$ cat src/rtl/loader_pkg.sv
// Shared constants and FSM state encodings for the UART program loader.
package loader_pkg;

    localparam logic [7:0]  SYNC_BYTE = 8'hA5;
    localparam int unsigned LEN_W     = 16;

    typedef enum logic [1:0] {
        R_IDLE,
        R_START,
        R_DATA,
        R_STOP
    } rx_state_t;

    typedef enum logic [2:0] {
        L_IDLE,
        L_LEN0,
        L_LEN1,
        L_DATA,
        L_CSUM,
        L_DONE
    } ld_state_t;

endpackage

$ cat src/rtl/uart_rx_byte.sv
// 8N1 UART receiver: 2-flop synchroniser plus mid-bit sampling FSM.
// Emits one-cycle byte_valid (good stop bit) or frame_err (bad stop bit).
module uart_rx_byte
    import loader_pkg::*;
#(
    parameter int unsigned CLK_HZ = 50_000_000,
    parameter int unsigned BAUD   = 115200
) (
    input  logic       clk,
    input  logic       rst,
    input  logic       uart_rx,
    output logic       byte_valid,
    output logic       frame_err,
    output logic [7:0] rx_byte
);

    localparam int unsigned CLKS_PER_BIT = CLK_HZ / BAUD;
    localparam int unsigned CNT_W        = $clog2(CLKS_PER_BIT + 1);
    localparam logic [CNT_W-1:0] HALF_LAST = CNT_W'(CLKS_PER_BIT / 2 - 1);
    localparam logic [CNT_W-1:0] BIT_LAST  = CNT_W'(CLKS_PER_BIT - 1);

    logic             rx_meta_q, rx_sync_q;
    rx_state_t        state_q, state_d;
    logic [CNT_W-1:0] cnt_q, cnt_d;
    logic [2:0]       bit_q, bit_d;
    logic [7:0]       shift_q, shift_d;
    logic             valid_q, valid_d;
    logic             ferr_q, ferr_d;

    // Synchroniser flops reset to the idle-high line level.
    always_ff @(posedge clk or posedge rst) begin
        if (rst) begin
            rx_meta_q <= 1'b1;
            rx_sync_q <= 1'b1;
            state_q   <= R_IDLE;
            cnt_q     <= '0;
            bit_q     <= '0;
            shift_q   <= '0;
            valid_q   <= 1'b0;
            ferr_q    <= 1'b0;
        end else begin
            rx_meta_q <= uart_rx;
            rx_sync_q <= rx_meta_q;
            state_q   <= state_d;
            cnt_q     <= cnt_d;
            bit_q     <= bit_d;
            shift_q   <= shift_d;
            valid_q   <= valid_d;
            ferr_q    <= ferr_d;
        end
    end

    always_comb begin
        state_d = state_q;
        cnt_d   = cnt_q;
        bit_d   = bit_q;
        shift_d = shift_q;
        valid_d = 1'b0;
        ferr_d  = 1'b0;
        unique case (state_q)
            R_IDLE: begin
                cnt_d = '0;
                bit_d = '0;
                if (!rx_sync_q) state_d = R_START;
            end
            R_START: begin
                if (cnt_q == HALF_LAST) begin
                    cnt_d   = '0;
                    state_d = rx_sync_q ? R_IDLE : R_DATA;
                end else begin
                    cnt_d = cnt_q + 1'b1;
                end
            end
            R_DATA: begin
                if (cnt_q == BIT_LAST) begin
                    cnt_d   = '0;
                    shift_d = {rx_sync_q, shift_q[7:1]};
                    if (bit_q == 3'd7) state_d = R_STOP;
                    else               bit_d   = bit_q + 3'd1;
                end else begin
                    cnt_d = cnt_q + 1'b1;
                end
            end
            R_STOP: begin
                if (cnt_q == BIT_LAST) begin
                    cnt_d   = '0;
                    state_d = R_IDLE;
                    if (rx_sync_q) valid_d = 1'b1;
                    else           ferr_d  = 1'b1;
                end else begin
                    cnt_d = cnt_q + 1'b1;
                end
            end
            default: state_d = R_IDLE;
        endcase
    end

    assign byte_valid = valid_q;
    assign frame_err  = ferr_q;
    assign rx_byte    = shift_q;

endmodule

$ cat src/rtl/uart_program_loader.sv
// Loads a program image from UART into instruction memory while holding the core.
// Define LOADER_CHECKSUM_EN to require a trailing mod-256 checksum byte.
module uart_program_loader
    import loader_pkg::*;
#(
    parameter int unsigned CLK_HZ      = 50_000_000,
    parameter int unsigned BAUD        = 115200,
    parameter int unsigned ADDR_W      = 8,
    parameter int unsigned TIMEOUT_CYC = 5_000_000
) (
    input  logic              clk,
    input  logic              rst,
    input  logic              uart_rx,
    output logic              imem_we,
    output logic [ADDR_W-1:0] imem_addr,
    output logic [31:0]       imem_wdata,
    output logic              cpu_hold,
    output logic              cpu_rst_pulse,
    output logic              busy,
    output logic              done,
    output logic              error
);

`ifdef LOADER_CHECKSUM_EN
    localparam bit CSUM_EN = 1'b1;
`else
    localparam bit CSUM_EN = 1'b0;
`endif

    localparam int unsigned TO_W = $clog2(TIMEOUT_CYC + 1);
    localparam logic [TO_W-1:0]  TO_LAST   = TO_W'(TIMEOUT_CYC - 1);
    localparam logic [LEN_W:0]   MAX_WORDS = (LEN_W + 1)'(2 ** ADDR_W);

    logic       byte_valid, frame_err;
    logic [7:0] rx_byte;

    uart_rx_byte #(
        .CLK_HZ (CLK_HZ),
        .BAUD   (BAUD)
    ) u_rx (
        .clk        (clk),
        .rst        (rst),
        .uart_rx    (uart_rx),
        .byte_valid (byte_valid),
        .frame_err  (frame_err),
        .rx_byte    (rx_byte)
    );

    ld_state_t         state_q, state_d;
    logic [LEN_W-1:0]  len_q, len_d;
    logic [ADDR_W-1:0] word_idx_q, word_idx_d;
    logic [1:0]        byte_cnt_q, byte_cnt_d;
    logic [23:0]       pack_q, pack_d;
    logic [7:0]        csum_q, csum_d;
    logic [TO_W-1:0]   to_cnt_q, to_cnt_d;
    logic              we_q, we_d;
    logic [ADDR_W-1:0] addr_q, addr_d;
    logic [31:0]       wdata_q, wdata_d;
    logic              hold_q, hold_d;
    logic              pulse_q, pulse_d;
    logic              busy_q, busy_d;
    logic              done_q, done_d;
    logic              error_q, error_d;

    logic              fail, finish, active, last_word;
    logic [LEN_W-1:0]  new_len;

    always_ff @(posedge clk or posedge rst) begin
        if (rst) begin
            state_q    <= L_IDLE;
            len_q      <= '0;
            word_idx_q <= '0;
            byte_cnt_q <= '0;
            pack_q     <= '0;
            csum_q     <= '0;
            to_cnt_q   <= '0;
            we_q       <= 1'b0;
            addr_q     <= '0;
            wdata_q    <= '0;
            hold_q     <= 1'b0;
            pulse_q    <= 1'b0;
            busy_q     <= 1'b0;
            done_q     <= 1'b0;
            error_q    <= 1'b0;
        end else begin
            state_q    <= state_d;
            len_q      <= len_d;
            word_idx_q <= word_idx_d;
            byte_cnt_q <= byte_cnt_d;
            pack_q     <= pack_d;
            csum_q     <= csum_d;
            to_cnt_q   <= to_cnt_d;
            we_q       <= we_d;
            addr_q     <= addr_d;
            wdata_q    <= wdata_d;
            hold_q     <= hold_d;
            pulse_q    <= pulse_d;
            busy_q     <= busy_d;
            done_q     <= done_d;
            error_q    <= error_d;
        end
    end

    always_comb begin
        state_d    = state_q;
        len_d      = len_q;
        word_idx_d = word_idx_q;
        byte_cnt_d = byte_cnt_q;
        pack_d     = pack_q;
        csum_d     = csum_q;
        to_cnt_d   = to_cnt_q;
        we_d       = 1'b0;
        addr_d     = addr_q;
        wdata_d    = wdata_q;
        hold_d     = hold_q;
        pulse_d    = 1'b0;
        busy_d     = busy_q;
        done_d     = done_q;
        error_d    = error_q;
        fail       = 1'b0;
        finish     = 1'b0;
        new_len    = {rx_byte, len_q[7:0]};
        last_word  = ((LEN_W + 1)'(word_idx_q) + 1'b1) == {1'b0, len_q};
        active     = state_q inside {L_LEN0, L_LEN1, L_DATA, L_CSUM};

        unique case (state_q)
            L_IDLE: begin
                if (byte_valid && rx_byte == SYNC_BYTE) begin
                    busy_d     = 1'b1;
                    hold_d     = 1'b1;
                    done_d     = 1'b0;
                    error_d    = 1'b0;
                    word_idx_d = '0;
                    byte_cnt_d = '0;
                    csum_d     = '0;
                    state_d    = L_LEN0;
                end
            end
            L_LEN0: begin
                if (byte_valid) begin
                    len_d[7:0] = rx_byte;
                    state_d    = L_LEN1;
                end
            end
            L_LEN1: begin
                if (byte_valid) begin
                    len_d = new_len;
                    if ({1'b0, new_len} > MAX_WORDS) fail = 1'b1;
                    else if (new_len == '0) begin
                        if (CSUM_EN) state_d = L_CSUM;
                        else         finish  = 1'b1;
                    end else begin
                        state_d = L_DATA;
                    end
                end
            end
            L_DATA: begin
                if (byte_valid) begin
                    csum_d     = csum_q + rx_byte;
                    byte_cnt_d = byte_cnt_q + 2'd1;
                    if (byte_cnt_q == 2'd3) begin
                        we_d       = 1'b1;
                        addr_d     = word_idx_q;
                        wdata_d    = {rx_byte, pack_q};
                        word_idx_d = word_idx_q + 1'b1;
                        if (last_word) begin
                            if (CSUM_EN) state_d = L_CSUM;
                            else         finish  = 1'b1;
                        end
                    end else begin
                        // b0 ends up in the low byte after three shifts.
                        pack_d = {rx_byte, pack_q[23:8]};
                    end
                end
            end
            L_CSUM: begin
                if (byte_valid) begin
                    if (rx_byte == csum_q) finish = 1'b1;
                    else                   fail   = 1'b1;
                end
            end
            L_DONE:  state_d = L_IDLE;
            default: state_d = L_IDLE;
        endcase

        if (active && frame_err) fail = 1'b1;

        // A byte arriving on the expiry cycle clears the counter and wins.
        if (byte_valid || !active) begin
            to_cnt_d = '0;
        end else if (to_cnt_q == TO_LAST) begin
            to_cnt_d = '0;
            fail     = 1'b1;
        end else begin
            to_cnt_d = to_cnt_q + 1'b1;
        end

        // cpu_hold deliberately stays set on failure so a partial image never runs.
        if (fail) begin
            state_d = L_IDLE;
            error_d = 1'b1;
            busy_d  = 1'b0;
        end else if (finish) begin
            state_d = L_DONE;
            pulse_d = 1'b1;
            hold_d  = 1'b0;
            busy_d  = 1'b0;
            done_d  = 1'b1;
        end
    end

    assign imem_we       = we_q;
    assign imem_addr     = addr_q;
    assign imem_wdata    = wdata_q;
    assign cpu_hold      = hold_q;
    assign cpu_rst_pulse = pulse_q;
    assign busy          = busy_q;
    assign done          = done_q;
    assign error         = error_q;

endmodule

$ cat config.mk
export PLATFORM = asap7
export DESIGN_NAME = uart_program_loader
export DESIGN_NICKNAME = d
export VERILOG_FILES = /design/src/rtl/loader_pkg.sv /design/src/rtl/uart_rx_byte.sv /design/src/rtl/uart_program_loader.sv
export SDC_FILE = /design/constraint.sdc
export NUM_CORES = 1
export LEC_CHECK = 0
export BUFFER_PORTS_ARGS = -buffer_cell BUFx3_ASAP7_75t_R
export CORE_ASPECT_RATIO = 1.2
export CORE_MARGIN = 1
export CORE_UTILIZATION = 60
export CORNER = WC
export DETAILED_ROUTE_END_ITERATION = 8
export HOLD_SLACK_MARGIN = 8.0
export PLACE_DENSITY = 0.81
export SLEW_MARGIN = 5
export SYNTH_ARGS = -nofsm -noshare
export SYNTH_HDL_FRONTEND = slang
export SYNTH_SLANG_ARGS = --single-unit
$ cat constraint.sdc
# times in ps, capacitances in fF
create_clock -name clk -period 1410 [get_ports clk]
set_input_delay 211.5 -clock clk [delete_from_list [all_inputs] [get_ports clk]]
set_output_delay 211.5 -clock clk [all_outputs]
set_load 0.5 [all_outputs]
==> impl_metrics.json <==
{
  "area_growth_pct": 14.7,
  "grt_pass1_vias": 6349,
  "drc_errors": 0,
  "synth_seq_cells": 156,
  "wl_um": 1920,
  "nFillCells": 955,
  "syn-cell-area_um2": 115,
  "postCtsHoldBufs": 0,
  "ios": 49,
  "fin_crit_ps": 794,
  "dieArea_um2": 251,
  "clock_sinks": 156,
  "slew_viol_final": 0,
  "dp_hpwl_um": 1350,
  "path_clk_slew_ps": 24,
  "max_cap_violations": 0,
  "place_ws_ps": 634,
  "worstPathRequired_ps": 1502,
  "ys_warn_count": 1,
  "skew_ps": 8.97,
  "crit_path_start_kind": "flip-flop",
  "yosysSeqAreaShare_pct": 51.6,
  "timing.slew.headroom_pct": 8.04,
  "place_area_um2": 126,
  "hold_path_class": "flip-flop to flip-flop",
  "drtIter0Drc": 177,
  "synth_cell_types": 40,
  "die_width_um": 14.6,
  "synth_top_cells_by_area": "DFFASRHQNx1 52%, NAND2x1 6.3%, OA21x2 5.6%, AOI21x1 4.5%, AND2x2 3.8%",
  "netlist_instances": 751,
  "start_util_pct": 61.3,
  "crit_arrival_ps": 886,
  "yosysTopAreaCell": "DFFASRHQNx1",
  "ant_nets": 0,
  "rsz0062_at_grt": "false",
  "setup_slack_ps": 616,
  "wl_per_cell_um": 1.82,
  "grt_overflow": 0,
  "cts_made_buffers": 17,
  "grt_pass1_wl_um": 3140,
  "p_leak_uw": 1.54,
  "grt_max_degree": 103,
  "hold_violations": 0,
  "crit_type": "flip-flop to flip-flop",
  "clock_path_buffers": 2,
  "finalCritPeriodShare_pct": 56.3,
  "dieHeight_um": 17.1,
  "final_cell_area_um2": 131,
  "end_kind": "flip-flop",
  "async_flop_share_pct": 100,
  "core_um2": 187,
  "drive_gt1_share_pct": 26.3,
  "grt_usage_pct": 9.61,
  "cts_tree": "built",
  "vias": 7204,
  "antennaDiodeCount": 0,
  "max_freq_mhz": 1260,
  "gp_congestion": 0.575,
  "ir_drop_mv": 0.718,
  "setup_viol": 0,
  "max_slew.worst_pin.slew_ps": 294,
  "dominantRegCellSynth": "DFFASRHQNx1",
  "power_density_nw_per_um2": 1190,
  "nets": 941,
  "row_count": 55,
  "h-tree-depth": 4,
  "drtPass1Iterations": 3,
  "yosys.area.top_type_share_pct": 51.6,
  "syn_area_per_cell_um2": 0.153,
  "setup_tns_ps": 0,
  "status": "complete, no violations",
  "holdWs_ps": 63.5,
  "cts_root_buffer": "BUFx4",
  "routed_via_density": 6.82,
  "utilization_pct": 70.3,
  "place.port_buffers": 48,
  "postCtsSetupBuffers": 0,
  "post_cts_resized": 0,
  "path_max_fanout": 55,
  "clkLatencyLatePin_ps": 127
}
[path summary, 6_finish.rpt]
path | from | endpoint | slack [ps] | cells past startpoint
max | u_rx.byte_valid$_DFF_PP0_ | imem_wdata[8]$_DFFE_PP0P_ | 616 | 7
min | u_rx.rx_meta_q$_DFF_PP1_ | u_rx.rx_sync_q$_DFF_PP1_ | 63 | 1
max in group asynchronous | rst | len_q[10]$_DFFE_PP0P_ | 1069 | 3
min in group asynchronous | rst | to_cnt_q[9]$_DFF_PP0_ | 119 | 2
max reg2reg | u_rx.byte_valid$_DFF_PP0_ | imem_wdata[8]$_DFFE_PP0P_ | 616 | 7
min reg2reg | u_rx.rx_meta_q$_DFF_PP1_ | u_rx.rx_sync_q$_DFF_PP1_ | 63 | 1
[power by group]
part | internal (uW) | total (uW) | switching (uW)
logic | 0.209 | 5.71 | 4.35
registers | 56.2 | 56.5 | 0.0489
clock network | 56.3 | 94.7 | 38.4
total | 113 | 157 | 42.8
[worst max-delay path: stages (launching register included)]
cell	delay, ps
DFFASRHQNx1	147
INVx1	64
AND4x1	103
OR2x2	71
NAND2x1	43
INVx4	93
BUFx2	144
OA21x2	66
[area by class of cell]
cell class / instances / area, um2 / share of cell area (%)
Clock buffer: 25 / 4.78 / 3.64
Multi-Input combinational cell: 463 / 48.4 / 36.8
Tap cell: 110 / 3.21 / 2.44
Tie cell: 156 / 6.82 / 5.19
Timing Repair Buffer: 52 / 4.56 / 3.47
Inverter: 88 / 3.94 / 3.00
Clock inverter: 7 / 0.583 / 0.444
Sequential cell: 156 / 59.1 / 45.0
[Yosys cell counts (3+ instances only)]
| cell | count |
|---|---|
| AND2x2 | 50 |
| AO32x1 | 6 |
| AO21x1 | 14 |
| FAx1 | 4 |
| OAI21x1 | 16 |
| AND5x1 | 4 |
| OR4x2 | 4 |
| NOR3x1 | 5 |
| OR3x1 | 27 |
| OR2x4 | 4 |
| OA21x2 | 63 |
| AND4x1 | 15 |
| AOI211x1 | 3 |
| BUFx2 | 39 |
| XNOR2x2 | 9 |
| XOR2x2 | 15 |
| OR4x1 | 7 |
| AND3x1 | 42 |
| AO22x1 | 5 |
| NOR2x1 | 15 |
| BUFx3 | 4 |
| INVx1 | 88 |
| OR2x2 | 9 |
| NAND2x1 | 83 |
| AOI21x1 | 44 |
| DFFASRHQNx1 | 156 |
[metal layers]
metal	wire length, um	vias up	track usage, %
M1	-	2680	-
M2	702	4109	22.8
M3	1020	368	19.6
M4	166	47	2.51
M5	33	0	2.32
M6	0	0	0
M7	0	-	0
[through the flow]
| stage | std cells | power [uW] |
|---|---|---|
| final | 1057 | 157 |
| after global routing | 1057 | 161 |
| after CTS | 1057 | 158 |
| after detailed placement | 1025 | 63.5 |
| after global placement | 1025 | 63.5 |
| after floorplan | 906 | 62.9 |
[kinds of logic after synthesis]
| group | count (synthesis) | share of synthesized area, % |
|---|---|---|
| adder cells (fa/ha/maj) | 6 | 0.941 |
| flip-flops | 156 | 51.6 |
| AO/OA/AOI/OAI | 160 | 15.8 |
| XOR/XNOR | 25 | 3.51 |
| buffers and inverters | 131 | 6.14 |
| other | 1 | 0.0382 |
| AND/OR/NAND/NOR | 272 | 22.0 |
[flip-flops by register name, summed over array words and instances (netlist names)]
| name | cells |
|---|---|
| u_rx.byte_valid | 1 |
| state_q | 3 |
| u_rx.rx_sync_q | 1 |
| cpu_hold | 1 |
| u_rx.frame_err | 1 |
| u_rx.rx_meta_q | 1 |
| imem_we | 1 |
| to_cnt_q | 23 |
| imem_wdata | 32 |
| byte_cnt_q | 2 |
| imem_addr | 8 |
| u_rx.cnt_q | 9 |
| word_idx_q | 8 |
| done | 1 |
| busy | 1 |
| csum_q | 8 |
| u_rx.state_q | 2 |
| error | 1 |
| pack_q | 24 |
| len_q | 16 |
| u_rx.bit_q | 3 |
| cpu_rst_pulse | 1 |
| u_rx.rx_byte | 8 |
[layout by cell type, fill, tap and decap left out, drive strengths merged]
cell,count
DFFASRHQN,156
TIEHI,156
INV,95
NAND2,83
BUF,77
OA21,63
AND2,51
AOI21,44
AND3,42
OR3,27
OAI21,16
AND4,15
NOR2,15
XOR2,15
AO21,14
OR2,13
OR4,11
XNOR2,10
AO32,6
NOR3,5
AO22,5
AND5,4
FA,4
OR5,4
AOI211,3
OAI22,2
OA31,2
NAND3,2
MAJ,2
OA211,1
OA221,1
AO221,1
AOI221,1
AOI22,1
Note: power is estimated with default switching activity, not from simulation.
